[src/rtl/if_id_pipe_reg_pkg.sv]
// -----------------------------------------------------------------------------
// if_id_pipe_reg_pkg
//   Shared definitions for the IF/ID pipeline register and its skid buffer:
//   default path widths, the NOP instruction, the packed IF/ID entry layout,
//   the skid-buffer state encoding and a helper that turns that state into an
//   entry count.
// -----------------------------------------------------------------------------
package if_id_pipe_reg_pkg;

  localparam int DEF_PC_W    = 32;
  localparam int DEF_INSTR_W = 32;
  localparam int DEF_CNT_W   = 16;

  // MIPS "sll $0,$0,0" encodes as all zeros and is the canonical bubble.
  localparam logic [31:0] DEF_NOP_INSTR = 32'h0000_0000;

  // One IF/ID entry: PC+4 in the upper bits, instruction in the lower bits.
  typedef struct packed {
    logic [DEF_PC_W-1:0]    pc;
    logic [DEF_INSTR_W-1:0] instr;
  } if_id_entry_t;

  // Skid buffer fill level. The skid slot is only ever used while the main
  // slot is occupied, so "skid full, main empty" is not representable.
  typedef enum logic [1:0] {
    SKID_EMPTY = 2'd0,
    SKID_ONE   = 2'd1,
    SKID_FULL  = 2'd2
  } skid_state_e;

  function automatic logic [1:0] occupancy_of(input skid_state_e s);
    logic [1:0] n;
    n = 2'd0;
    case (s)
      SKID_ONE:  n = 2'd1;
      SKID_FULL: n = 2'd2;
      default:   n = 2'd0;
    endcase
    return n;
  endfunction

endpackage

[src/rtl/if_id_pipe_reg_if.sv]
// -----------------------------------------------------------------------------
// if_id_pipe_reg_if
//   Bundle of all handshake/data signals between the IF stage, the IF/ID
//   pipeline register and the ID stage.
//
//   Handshake rules (both sides): a transfer happens on a rising clock edge
//   where valid and ready are both 1. A producer holding valid=1 keeps its
//   data stable until the transfer. in_ready is a registered output and never
//   depends combinationally on out_ready.
//
//   Signals:
//     in_valid / in_ready / PCAddResult / Instruction : IF -> pipe register
//     Flush                                           : redirect, drop all
//     out_valid / out_ready / ID_PCAddResult / ID_Instruction : pipe -> ID
//     occupancy   : entries held (0..2)
//     stall_count : saturating count of cycles with out_valid & ~out_ready
//
//   Modports: slave = the pipeline register, master = the surrounding stages.
// -----------------------------------------------------------------------------
interface if_id_pipe_reg_if #(
  parameter int PC_W    = 32,
  parameter int INSTR_W = 32,
  parameter int CNT_W   = 16
);

  logic               in_valid;
  logic               in_ready;
  logic [PC_W-1:0]    PCAddResult;
  logic [INSTR_W-1:0] Instruction;
  logic               Flush;
  logic               out_valid;
  logic               out_ready;
  logic [PC_W-1:0]    ID_PCAddResult;
  logic [INSTR_W-1:0] ID_Instruction;
  logic [1:0]         occupancy;
  logic [CNT_W-1:0]   stall_count;

  modport slave (
    input  in_valid, PCAddResult, Instruction, Flush, out_ready,
    output in_ready, out_valid, ID_PCAddResult, ID_Instruction,
           occupancy, stall_count
  );

  modport master (
    output in_valid, PCAddResult, Instruction, Flush, out_ready,
    input  in_ready, out_valid, ID_PCAddResult, ID_Instruction,
           occupancy, stall_count
  );

endinterface

[src/rtl/if_id_pipe_reg_skid_buffer.sv]
// -----------------------------------------------------------------------------
// pipe_skid_buffer
//   Generic 2-entry valid/ready skid buffer over a DATA_W bus. The main slot
//   drives out_data; the skid slot catches one entry when the consumer stalls,
//   which lets in_ready be a register.
//
//   Ports:
//     clk, rst        : clock, synchronous active-high reset
//     flush           : synchronous discard of both slots and of the input
//     in_valid/in_ready/in_data    : upstream handshake (in_ready registered)
//     out_valid/out_ready/out_data : downstream handshake (all registered)
//     state           : current fill state, for occupancy and debug
//
//   out_data is cleared to zero by reset/flush and simply held when the main
//   slot drains, so the wrapper decides what a bubble looks like.
// -----------------------------------------------------------------------------
module pipe_skid_buffer
  import if_id_pipe_reg_pkg::*;
#(
  parameter int DATA_W = 64
) (
  input  logic              clk,
  input  logic              rst,
  input  logic              flush,
  input  logic              in_valid,
  output logic              in_ready,
  input  logic [DATA_W-1:0] in_data,
  output logic              out_valid,
  input  logic              out_ready,
  output logic [DATA_W-1:0] out_data,
  output skid_state_e       state
);

  logic [DATA_W-1:0] skid_data;
  logic              accept;

  assign accept = in_valid & in_ready;

  always_ff @(posedge clk) begin
    if (rst || flush) begin
      state     <= SKID_EMPTY;
      out_valid <= 1'b0;
      in_ready  <= 1'b1;
      out_data  <= '0;
      skid_data <= '0;
    end else begin
      unique case (state)
        SKID_EMPTY: begin
          if (accept) begin
            out_data  <= in_data;
            out_valid <= 1'b1;
            state     <= SKID_ONE;
          end
        end
        SKID_ONE: begin
          if (out_ready) begin
            if (accept) begin
              out_data <= in_data;
            end else begin
              // Drained: out_data keeps its last value.
              out_valid <= 1'b0;
              state     <= SKID_EMPTY;
            end
          end else if (accept) begin
            skid_data <= in_data;
            in_ready  <= 1'b0;
            state     <= SKID_FULL;
          end
        end
        SKID_FULL: begin
          // in_ready is 0 in this state, so no new entry can arrive here;
          // a consume just promotes the skid entry.
          if (out_ready) begin
            out_data <= skid_data;
            in_ready <= 1'b1;
            state    <= SKID_ONE;
          end
        end
        default: begin
          state     <= SKID_EMPTY;
          out_valid <= 1'b0;
          in_ready  <= 1'b1;
          out_data  <= '0;
        end
      endcase
    end
  end

endmodule

[src/rtl/if_id_pipe_reg.sv]
// -----------------------------------------------------------------------------
// if_id_pipe_reg
//   IF/ID pipeline register with valid/ready handshakes, a 2-entry skid,
//   synchronous flush, NOP substitution on bubbles and a saturating stall
//   counter.
//
//   Ports:
//     Clk   : rising-edge clock
//     Reset : synchronous, active-high; has priority over Flush
//     bus   : if_id_pipe_reg_if.slave (see interface for signal list)
//
//   When no valid entry is presented ID_Instruction shows NOP_INSTR while
//   ID_PCAddResult keeps the last value (or 0 after reset/flush).
// -----------------------------------------------------------------------------
module if_id_pipe_reg
  import if_id_pipe_reg_pkg::*;
#(
  parameter int                 PC_W      = DEF_PC_W,
  parameter int                 INSTR_W   = DEF_INSTR_W,
  parameter logic [INSTR_W-1:0] NOP_INSTR = INSTR_W'(DEF_NOP_INSTR),
  parameter int                 CNT_W     = DEF_CNT_W
) (
  input logic              Clk,
  input logic              Reset,
  if_id_pipe_reg_if.slave  bus
);

  localparam int DATA_W = PC_W + INSTR_W;
  localparam logic [CNT_W-1:0] CNT_MAX = '1;

  logic              main_valid;
  logic              skid_in_ready;
  logic [DATA_W-1:0] main_data;
  skid_state_e       skid_state;
  logic [CNT_W-1:0]  stall_cnt;

  pipe_skid_buffer #(
    .DATA_W (DATA_W)
  ) u_skid (
    .clk       (Clk),
    .rst       (Reset),
    .flush     (bus.Flush),
    .in_valid  (bus.in_valid),
    .in_ready  (skid_in_ready),
    .in_data   ({bus.PCAddResult, bus.Instruction}),
    .out_valid (main_valid),
    .out_ready (bus.out_ready),
    .out_data  (main_data),
    .state     (skid_state)
  );

  assign bus.in_ready       = skid_in_ready;
  assign bus.out_valid      = main_valid;
  assign bus.ID_PCAddResult = main_data[DATA_W-1:INSTR_W];
  // The held instruction stays in the register after a drain; mask it so ID
  // only ever sees a real entry or a NOP.
  assign bus.ID_Instruction = main_valid ? main_data[INSTR_W-1:0] : NOP_INSTR;
  assign bus.occupancy      = occupancy_of(skid_state);
  assign bus.stall_count    = stall_cnt;

  // Counts ID back-pressure cycles; Flush deliberately does not clear it.
  always_ff @(posedge Clk) begin
    if (Reset) begin
      stall_cnt <= '0;
    end else if (main_valid && !bus.out_ready && stall_cnt != CNT_MAX) begin
      stall_cnt <= stall_cnt + 1'b1;
    end
  end

endmodule

[src/flat_wrapper.sv]
// flat-port wrapper written by rule: the top's interface ports become plain ports
module if_id_pipe_reg_flat import if_id_pipe_reg_pkg::*;
#(
  parameter int                 PC_W      = DEF_PC_W,
  parameter int                 INSTR_W   = DEF_INSTR_W,
  parameter logic [INSTR_W-1:0] NOP_INSTR = INSTR_W'(DEF_NOP_INSTR),
  parameter int                 CNT_W     = DEF_CNT_W
)
  (Clk, Reset, bus_in_valid, bus_PCAddResult, bus_Instruction, bus_Flush, bus_out_ready, bus_in_ready, bus_out_valid, bus_ID_PCAddResult, bus_ID_Instruction, bus_occupancy, bus_stall_count);
  if_id_pipe_reg_if #(.PC_W(PC_W), .INSTR_W(INSTR_W), .CNT_W(CNT_W)) bus_i ();
  input logic Clk;
  input logic Reset;
  input wire logic [$bits(bus_i.in_valid)-1:0] bus_in_valid;
  input wire logic [$bits(bus_i.PCAddResult)-1:0] bus_PCAddResult;
  input wire logic [$bits(bus_i.Instruction)-1:0] bus_Instruction;
  input wire logic [$bits(bus_i.Flush)-1:0] bus_Flush;
  input wire logic [$bits(bus_i.out_ready)-1:0] bus_out_ready;
  output wire logic [$bits(bus_i.in_ready)-1:0] bus_in_ready;
  output wire logic [$bits(bus_i.out_valid)-1:0] bus_out_valid;
  output wire logic [$bits(bus_i.ID_PCAddResult)-1:0] bus_ID_PCAddResult;
  output wire logic [$bits(bus_i.ID_Instruction)-1:0] bus_ID_Instruction;
  output wire logic [$bits(bus_i.occupancy)-1:0] bus_occupancy;
  output wire logic [$bits(bus_i.stall_count)-1:0] bus_stall_count;
  assign bus_i.in_valid = bus_in_valid;
  assign bus_i.PCAddResult = bus_PCAddResult;
  assign bus_i.Instruction = bus_Instruction;
  assign bus_i.Flush = bus_Flush;
  assign bus_i.out_ready = bus_out_ready;
  assign bus_in_ready = bus_i.in_ready;
  assign bus_out_valid = bus_i.out_valid;
  assign bus_ID_PCAddResult = bus_i.ID_PCAddResult;
  assign bus_ID_Instruction = bus_i.ID_Instruction;
  assign bus_occupancy = bus_i.occupancy;
  assign bus_stall_count = bus_i.stall_count;
  if_id_pipe_reg #(.PC_W(PC_W), .INSTR_W(INSTR_W), .NOP_INSTR(NOP_INSTR), .CNT_W(CNT_W)) u_core (.Clk(Clk), .Reset(Reset), .bus(bus_i));
endmodule
[config.mk]
export PLATFORM = asap7
export DESIGN_NAME = if_id_pipe_reg_flat
export DESIGN_NICKNAME = d
export VERILOG_FILES = /design/src/rtl/if_id_pipe_reg_pkg.sv /design/src/rtl/if_id_pipe_reg_if.sv /design/src/rtl/if_id_pipe_reg_skid_buffer.sv /design/src/rtl/if_id_pipe_reg.sv /design/src/flat_wrapper.sv
export SDC_FILE = /design/constraint.sdc
export NUM_CORES = 1
export LEC_CHECK = 0
export ABC_CLOCK_PERIOD_IN_PS = 339
export BUFFER_PORTS_ARGS = -buffer_cell BUFx4_ASAP7_75t_R
export CORE_ASPECT_RATIO = 0.6
export CORE_UTILIZATION = 30
export CORNER = TC
export CTS_CLUSTER_SIZE = 14
export DETAILED_ROUTE_END_ITERATION = 10
export GPL_TIMING_DRIVEN = 0
export PLACE_DENSITY = 0.58
export SLEW_MARGIN = 10
export SYNTH_ARGS = -nofsm -noshare
export SYNTH_HDL_FRONTEND = slang
export SYNTH_SLANG_ARGS = --single-unit
[constraint.sdc]
# times in ps, capacitances in fF
create_clock -name Clk -period 339 [get_ports Clk]
set_clock_uncertainty 20 [all_clocks]
set_input_delay 67.8 -clock Clk [delete_from_list [all_inputs] [get_ports Clk]]
set_output_delay 67.8 -clock Clk [all_outputs]
set_load 2 [all_outputs]
==> reports/results.txt, run 1 <==
post-DP HPWL = 2.106 mm
Clock transition at path regs = 15 ps
Vias = 8,372
cell area after synthesis = 106.9 um^2
Seq/Total Area, Yosys = 0.4039
final cell count without fillers = 1,141
dpl cell area = 125.3 um^2
P&R area growth vs syn = 25.38%
Avg Cell Area, Syn = 0.1257 um^2
final wirelength = 2.831 mm
M4 wire length = 205 um
die footprint = 438.1 um^2
core area = 347.7 um^2
Final Util = 0.3853
largest area contributor in the netlist = DFFHQNx1
CP max FO = 6
maxcap violations = 0
total global routing track utilization = 0.07727
CP required = 251 ps
Initial Util = 0.3073
P_leak = 133.0 nW
wl on M2 = 1.370 mm
WL per Instance = 2.481 um
distinct cell type count after synthesis = 27
most common cell after layout, fill and taps aside = BUFx4
CTS tree = built
switching share of power = 0.2389
# IOs = 153
initial drt markers = 244
DR pass1 iterations = 6
drc violations = 0
most frequent cells in the layout = 150 x BUFx4, 148 x DFFHQNx1, 132 x OA211x2, 107 x INVx1, 92 x BUFx2
first-pass GRT wire length = 4.211 mm
Clock Tree Root = BUFx8
Peak VDD IR = 3.031 mV
Compound-Gate Fraction of Synth Area = 0.2919
gr ovfl total = 0
top-area cell type share of the netlist area = 0.4039
Clock Path Buffers = 2
Final #Nets = 1,091
Synthesis Warnings = 1
xor and xnor fraction of the mapped netlist area = 0
placed insts = 1,106
CTS H-tree lvls = 4
gpl congestion = 0.5538
combinational power share = 0.103
M3 WL = 1.135 mm
Slew Limit Fails = 0
worst min-delay path class = in -> reg
# rows = 53
die width = 26.36 um
CP Launch Type = flip-flop
CTS Buf Count = 17
vias in the first global route = 7,554
Synth Instances = 850
Rel. slew slack = 0.7865
critical path capture point type = output port
Syn Nets = 919
# setup viols final = 0
Via density = 7.337
fmax = 3.045 GHz
Clk pwr share = 0.502
share of cells above drive strength 1 = 0.4319
period utilization = 0.9689
Slew @ Worst Pin = 68.33 ps
worst-skew pair later-pin latency = 80 ps
final instance area = 134.0 um^2
Seq cells post-synth = 148
post-route ant nets = 0
part of the power in registers = 0.395
simple-gate share of the synthesized area = 0.1804
Tmin final = 328.5 ps
Power Density = 10,320 nW/um^2
clock sink total = 148
largest net degree at the start of global routing = 20
RSZ-0062 raised after global routing = no
WS Path Type = reg -> out
main combinational cell family by area after synthesis = compound AO/OA/AOI/OAI gates
Die H = 16.62 um
internal power = 1.052 mW
top cells by area, synth = DFFHQNx1 40%, OA211x2 14%, NOR2x1 6.9%
setup TNS = 0 ps
Antenna diodes = 0
Net Sw Power = 0.3301 mW
Adder-Cell Fraction of Synth Area = 0
Hold Fails Final Rpt = 0
crit path DAT = 241 ps
status = completed
I/O Buffers = 150
## timing repair
action                                  CTS  global route
hold endpoints to repair                  6             0
cloned                                    0             1
gates resized for setup                  15             7
setup buffers                             1             1
endpoints found under the setup margin   32            75
pin swaps                                 0             1
hold buffers                              2             0
## cells in the mapped netlist, drive strengths merged
library cell	number
INV	108
OA211	132
AO21	50
OR4	10
OR3	9
AND2	3
OR5	3
OAI21	2
AO221	20
AND3	32
AO31	1
AOI221	2
OR2	3
BUF	112
NOR2	84
AND5	1
AOI211	2
OA21	9
NAND2	68
AO22	44
NOR3	2
DFFHQN	148
AOI21	4
AO32	1
## power by group through the flow
stage	clock, mW	combinational, mW	sequential, mW
2_1_floorplan	0	0.0894	0.560
3_5_place_dp	0	0.141	0.561
3_3_place_gp	0	0.141	0.561
6_report	0.693	0.143	0.546
4_1_cts	0.700	0.142	0.546
5_1_grt	0.717	0.150	0.546
## state kept, by name, summed over array words and instances (netlist names)
name / flops
u_core.bus.stall_count: 16
u_core.u_skid.skid_data: 64
u_core.u_skid.in_ready: 1
u_core.u_skid.out_valid: 1
u_core.u_skid.out_data: 64
u_core.u_skid.state: 2
## cell families (layout without fill, tap and decap cells)
family                 count (synthesis)  in the layout
flip-flops                           148            148
buffers and inverters                220            404
AND/OR/NAND/NOR                      215            216
AO/OA/AOI/OAI                        267            267
## stage by stage
stage	power [mW]	hold slack [ps]	setup WS (ps)
global placement	0.7012	36.75	10.12
floorplan	0.6493	34.61	45.43
finish	1.382	7.075	10.54
CTS	1.388	4.157	1.708
detailed placement	0.7012	37.01	9.049
global route	1.413	3.840	0.1099
## final timing paths
check | start | end | slack, ps | cells past startpoint
min | bus_PCAddResult[1] | u_core.u_skid.skid_data[33] | 7 | 2
max | u_core.u_skid.state[1] | bus_occupancy[1] | 11 | 5
max reg2reg | u_core.u_skid.state[0] | u_core.u_skid.out_data[36] | 13 | 7
min reg2reg | u_core.bus.stall_count[15] | u_core.bus.stall_count[15] | 38 | 1
## cell type report
type | count | area [um^2]
inverters | 108 | 4.739
flip-flops and latches | 148 | 43.16
multi-input cells | 483 | 50.61
well taps | 106 | 3.091
clock buffers | 23 | 6.736
clock inverters | 9 | 1.152
plain buffers | 110 | 8.865
repair buffers | 154 | 15.63
fillers | 1713 | 213.8
## per-layer routing
metal / up-vias / track usage / part of all wire
M3: 459 / 0.1214 / 0.40
M5: 0 / 0.02558 / 0.042
M6: 0 / 0 / 0
M1: 3253 / - / -
M4: 120 / 0.02762 / 0.072
M7: - / 0 / 0
M2: 4540 / 0.2084 / 0.48
## worst max-delay path, stage by stage (launching register included)
cell and delay (ps):
DFFHQNx1 53, BUFx6f 21, INVx2 14, BUFx6f 22
AND2x2 21, BUFx4 28
No activity file was read; power rests on OpenSTA's default activity.
==> run 2, diff against run 1 <==
--- a/config.mk
+++ b/config.mk
@@ -7,13 +7,16 @@
 export LEC_CHECK = 0
 export ABC_CLOCK_PERIOD_IN_PS = 339
 export BUFFER_PORTS_ARGS = -buffer_cell BUFx4_ASAP7_75t_R
+export CAP_MARGIN = 30
+export CELL_PAD_IN_SITES_DETAIL_PLACEMENT = 0
+export CELL_PAD_IN_SITES_GLOBAL_PLACEMENT = 2
 export CORE_ASPECT_RATIO = 0.6
 export CORE_UTILIZATION = 30
 export CORNER = TC
 export CTS_CLUSTER_SIZE = 14
 export DETAILED_ROUTE_END_ITERATION = 10
 export GPL_TIMING_DRIVEN = 0
-export PLACE_DENSITY = 0.58
+export PLACE_DENSITY = 0.78
 export SLEW_MARGIN = 10
 export SYNTH_ARGS = -nofsm -noshare
 export SYNTH_HDL_FRONTEND = slang
==> reports/results.txt, run 2 (synthesis results as in run 1) <==
Crit Reg-Reg Endpoint = u_core.u_skid.out_data[33]
Slew Limit Fails = 0
Clock Path Buffers = 2
largest net degree at the start of global routing = 20
WS Path Type = reg -> out
gr ovfl total = 0
# setup viols final = 0
Via density = 7.339
CP max FO = 10
CTS H-tree lvls = 4
Slew @ Worst Pin = 73.02 ps
most frequent cells in the layout = 150 x BUFx4, 148 x DFFHQNx1, 132 x OA211x2, 107 x INVx1, 94 x BUFx2
critical path capture point type = output port
initial drt markers = 212
fmax = 3.024 GHz
DP Worst Slack = 10.98 ps
status = completed
final instance area = 134.5 um^2
RSZ-0062 raised after global routing = no
total global routing track utilization = 0.07725
CTS tree = built
# rows = 53
setup TNS = 0 ps
Die H = 16.62 um
maxcap violations = 0
CP Launch Type = flip-flop
period utilization = 0.9753
Power Density = 10,780 nW/um^2
clock sink total = 148
Antenna diodes = 0
post-route ant nets = 0
grt M4 use = 0.02596
flop2flop setup slack = 15 ps
Peak VDD IR = 3.551 mV
hold_sp = bus_PCAddResult[9]
I/O Buffers = 150
gpl congestion = 0.5436
# IOs = 153
Hold Fails Final Rpt = 0
Setup crit start = u_core.u_skid.state[1]
Clock transition at path regs = 14 ps
worst-skew pair later-pin latency = 80 ps
drc violations = 0
CP required = 251 ps
hold endpoint = u_core.u_skid.skid_data[41]
die width = 26.36 um
Final #Nets = 1,090
P&R area growth vs syn = 25.83%
Tmin final = 330.6 ps
most common cell after layout, fill and taps aside = BUFx4
Vias = 8,352
first-pass GRT wire length = 4.171 mm
PnR worst setup slack = 8.361 ps
worst reg2reg startpoint = u_core.u_skid.state[0]
CTS Buf Count = 17
M2 GRT Util = 0.2102
Rel. slew slack = 0.7718
WL per Instance = 2.482 um
Clock Tree Root = BUFx8
dpl cell area = 125.3 um^2
core area = 347.7 um^2
Final Util = 0.3867
crit path DAT = 243 ps
final wirelength = 2.824 mm
DR pass1 iterations = 4
GR Layer Usage M3 = 0.1214
final cell count without fillers = 1,138
vias in the first global route = 7,375
post-DP HPWL = 2.103 mm
share of cells above drive strength 1 = 0.4302
Reg2Reg Depth = 7
die footprint = 438.1 um^2
Worst Hold Depth = 2
placed insts = 1,106
P_leak = 134.3 nW
worst min-delay path class = in -> reg
grt peak-use layer = M2
Initial Util = 0.3073
## run 2: changes by cell type in the layout (fill, tap and decap cells not counted), moves of 2 or more
cell | before | now
BUFx10 | 1 | 5
BUFx24 | 2 | 4
INVx6 | 3 | 0
BUFx2 | 92 | 94
INVx5 | 4 | 0
BUFx3 | 12 | 10
## run 2: power by group
part,switching [mW],leakage [nW],total [mW],internal [mW]
Clock,0.234,13.2,0.760,0.526
Sequential,0.00750,32.7,0.547,0.539
Combinational,0.0657,88.4,0.142,0.0764
## run 2: worst max-delay path by stage
stage	to	slack (ps)	cells after the start
floorplan	u_core.bus.stall_count[11]	45	6
global placement	u_core.u_skid.out_data[4]	11	7
detailed placement	u_core.u_skid.out_data[4]	11	7
CTS	bus_ID_Instruction[14]	-6	4
global route	u_core.u_skid.out_data[33]	0.7	7
finish	bus_occupancy[1]	8	5
## run 2: metrics by stage
step,power (mW),hold slack (ps)
6_report,1.449,8.782
5_1_grt,1.483,4.434
4_1_cts,1.456,5.037
3_5_place_dp,0.7012,36.54
3_3_place_gp,0.7017,36.99
2_1_floorplan,0.6493,34.61
## run 2: per-layer routing
layer | wire (um) | part of all wire
M6 | 0 | 0
M3 | 1118 | 0.40
M4 | 196 | 0.069
M7 | 0 | 0
M2 | 1388 | 0.49
M5 | 120 | 0.042
## run 2: final cells by class
class,count,area [um^2]
well taps,106,3.091
clock inverters,1,0.07290
repair buffers,153,15.54
multi-input cells,483,50.61
clock buffers,29,8.384
plain buffers,110,8.850
inverters,108,4.753
fillers,1703,213.3
flip-flops and latches,148,43.16
## run 2: repair_timing
item                                    CTS  global route
pin swaps                                 0             1
gates cloned                              0             1
gates resized for setup                  12            10
setup buffers                             0             1
hold buffers                              2             0
endpoints found under the setup margin   32            91
hold endpoints to repair                  5             0
## run 2: critical path, stage by stage (launching register included)
cell and delay, ps:
DFFHQNx1 53, BUFx6f 23, INVx3 12, BUFx6f 23, AND2x2 24, BUFx4 28
==> run 3, diff against run 2 <==
--- a/config.mk
+++ b/config.mk
@@ -17,6 +17,7 @@
 export DETAILED_ROUTE_END_ITERATION = 10
 export GPL_TIMING_DRIVEN = 0
 export PLACE_DENSITY = 0.78
+export SETUP_SLACK_MARGIN = 40.0
 export SLEW_MARGIN = 10
 export SYNTH_ARGS = -nofsm -noshare
 export SYNTH_HDL_FRONTEND = slang
==> reports/results.txt, run 3 (synthesis results as in run 1) <==
Initial Util = 0.3073
wl on M2 = 1.438 mm
share of cells above drive strength 1 = 0.4695
post-DP HPWL = 2.103 mm
fmax = 3.139 GHz
crit path cell chain = BUFx6f, BUFx6f, NOR2x1, BUFx4
Power Density = 10,330 nW/um^2
Final #Nets = 1,123
drc violations = 0
Clock Path Buffers = 2
Peak VDD IR = 3.532 mV
Slew Limit Fails = 0
CTS H-tree lvls = 4
CTS Buf Count = 17
crit path DAT = 231 ps
CP delay by family, top = buffers and inverters
setup TNS = 0 ps
CTS tree = built
critical path capture point type = output port
die footprint = 438.1 um^2
status = completed
Rel. slew slack = 0.7785
Via density = 7.336
DR pass1 iterations = 4
worst min-delay path class = in -> reg
DR top layer = M5
P_leak = 152.2 nW
WS Path Type = reg -> out
first-pass GRT wire length = 4.224 mm
Clock transition at path regs = 13 ps
Setup crit start = u_core.u_skid.out_valid
most frequent cells in the layout = 148 x DFFHQNx1, 132 x OA211x2, 124 x BUFx4, 105 x INVx1, 78 x BUFx2
worst path bufs/invs = 3
# IOs = 153
CP required = 251 ps
period utilization = 0.9398
worst reg2reg startpoint = u_core.u_skid.out_valid
core area = 347.7 um^2
CP max FO = 8
M3 WL = 1.159 mm
Die H = 16.62 um
most used cell, CP = BUFx6f
hold_sp = bus_Instruction[27]
# setup viols final = 0
Clock Tree Root = BUFx8
largest net degree at the start of global routing = 17
gpl congestion = 0.5436
die width = 26.36 um
critical path's slowest cell = DFFHQNx1
M4 wire length = 229 um
Antenna diodes = 0
Hold WS = 9.366 ps
vias in the first global route = 7,423
CP Launch Type = flip-flop
total global routing track utilization = 0.07829
final wirelength = 2.952 mm
most common cell after layout, fill and taps aside = DFFHQNx1
# rows = 53
clock sink total = 148
I/O Buffers = 150
Slew @ Worst Pin = 70.90 ps
gr ovfl total = 0
Hold Fails Final Rpt = 0
initial drt markers = 207
Tmin final = 318.6 ps
Vias = 8,591
RSZ-0062 raised after global routing = yes
worst-skew pair later-pin latency = 79 ps
P&R area growth vs syn = 33.72%
maxcap violations = 0
Slowest Stage Delay on Critical Path = 53 ps
post-route ant nets = 0
WL per Instance = 2.521 um
-- run 3: cell types whose count changed in the layout (fill, tap and decap cells not counted), moves of 7 or more --
cell	before	now
BUFx2	94	78
BUFx4f	3	10
NOR2x2	0	21
BUFx4	150	124
BUFx6f	9	55
BUFx12f	0	8
BUFx3	10	24
NOR2x1	84	63
-- run 3: worst reg2reg max path: cells and delay by family, from the launching register on --
kind / cells / stage delay, ps
flops: 1 / 51
simple gates: 3 / 114
compound gates: 1 / 11
buf+inv: 4 / 106
-- run 3: final timing paths --
| kind | end | slack, ps | cells past startpoint |
|---|---|---|---|
| setup reg to reg | u_core.bus.stall_count[10] | 23 | 8 |
| hold / removal | u_core.u_skid.skid_data[27] | 9 | 2 |
| hold reg to reg | u_core.bus.stall_count[15] | 37 | 1 |
| setup / recovery | bus_ID_Instruction[7] | 20 | 4 |
-- run 3: metrics by stage --
step / area [um^2] / total power, mW / std cells / setup WS (ps) / util
2_1_floorplan: 106.9 / 0.6493 / 850 / 45.43 / -
6_report: 142.9 / 1.477 / 1171 / 20.41 / 0.4109
3_3_place_gp: 125.3 / 0.7017 / 1106 / 10.79 / 0.3602
4_1_cts: 136.8 / 1.463 / 1150 / 19.69 / 0.3934
3_5_place_dp: 125.3 / 0.7012 / 1106 / 10.98 / 0.3602
5_1_grt: 142.9 / 1.510 / 1171 / 8.911 / 0.4109
-- run 3: power breakdown --
group | total, mW | leakage (nW) | switching, mW | internal, mW
Combinational | 0.168 | 106 | 0.0732 | 0.0945
Sequential | 0.548 | 32.7 | 0.00890 | 0.539
Clock | 0.761 | 13.2 | 0.235 | 0.526
Total | 1.48 | 152 | 0.317 | 1.16
-- run 3: area by class of cell --
class	count	area (um^2)
inverters	108	4.811
fillers	1721	204.8
clock buffers	29	8.384
multi-input cells	483	51.95
plain buffers	112	11.01
repair buffers	184	20.41
well taps	106	3.091
flip-flops and latches	148	43.16
clock inverters	1	0.07290
-- run 3: routing by layer --
| metal | vias up | GRT usage |
|---|---|---|
| M7 | - | 0 |
| M6 | 0 | 0 |
| M5 | 0 | 0.02531 |
| M4 | 122 | 0.02710 |
| M3 | 496 | 0.1217 |
| M2 | 4658 | 0.2140 |
| M1 | 3315 | - |
-- run 3: what timing repair did --
item | 4_1_cts | 5_1_grt
endpoints found under the setup margin | 152 | 145
gates resized for setup | 56 | 129
setup buffers | 11 | 12
hold buffers | 2 | 0
endpoints found under the hold margin | 5 | 0
pin swaps | 1 | 10
gates cloned | 1 | 9
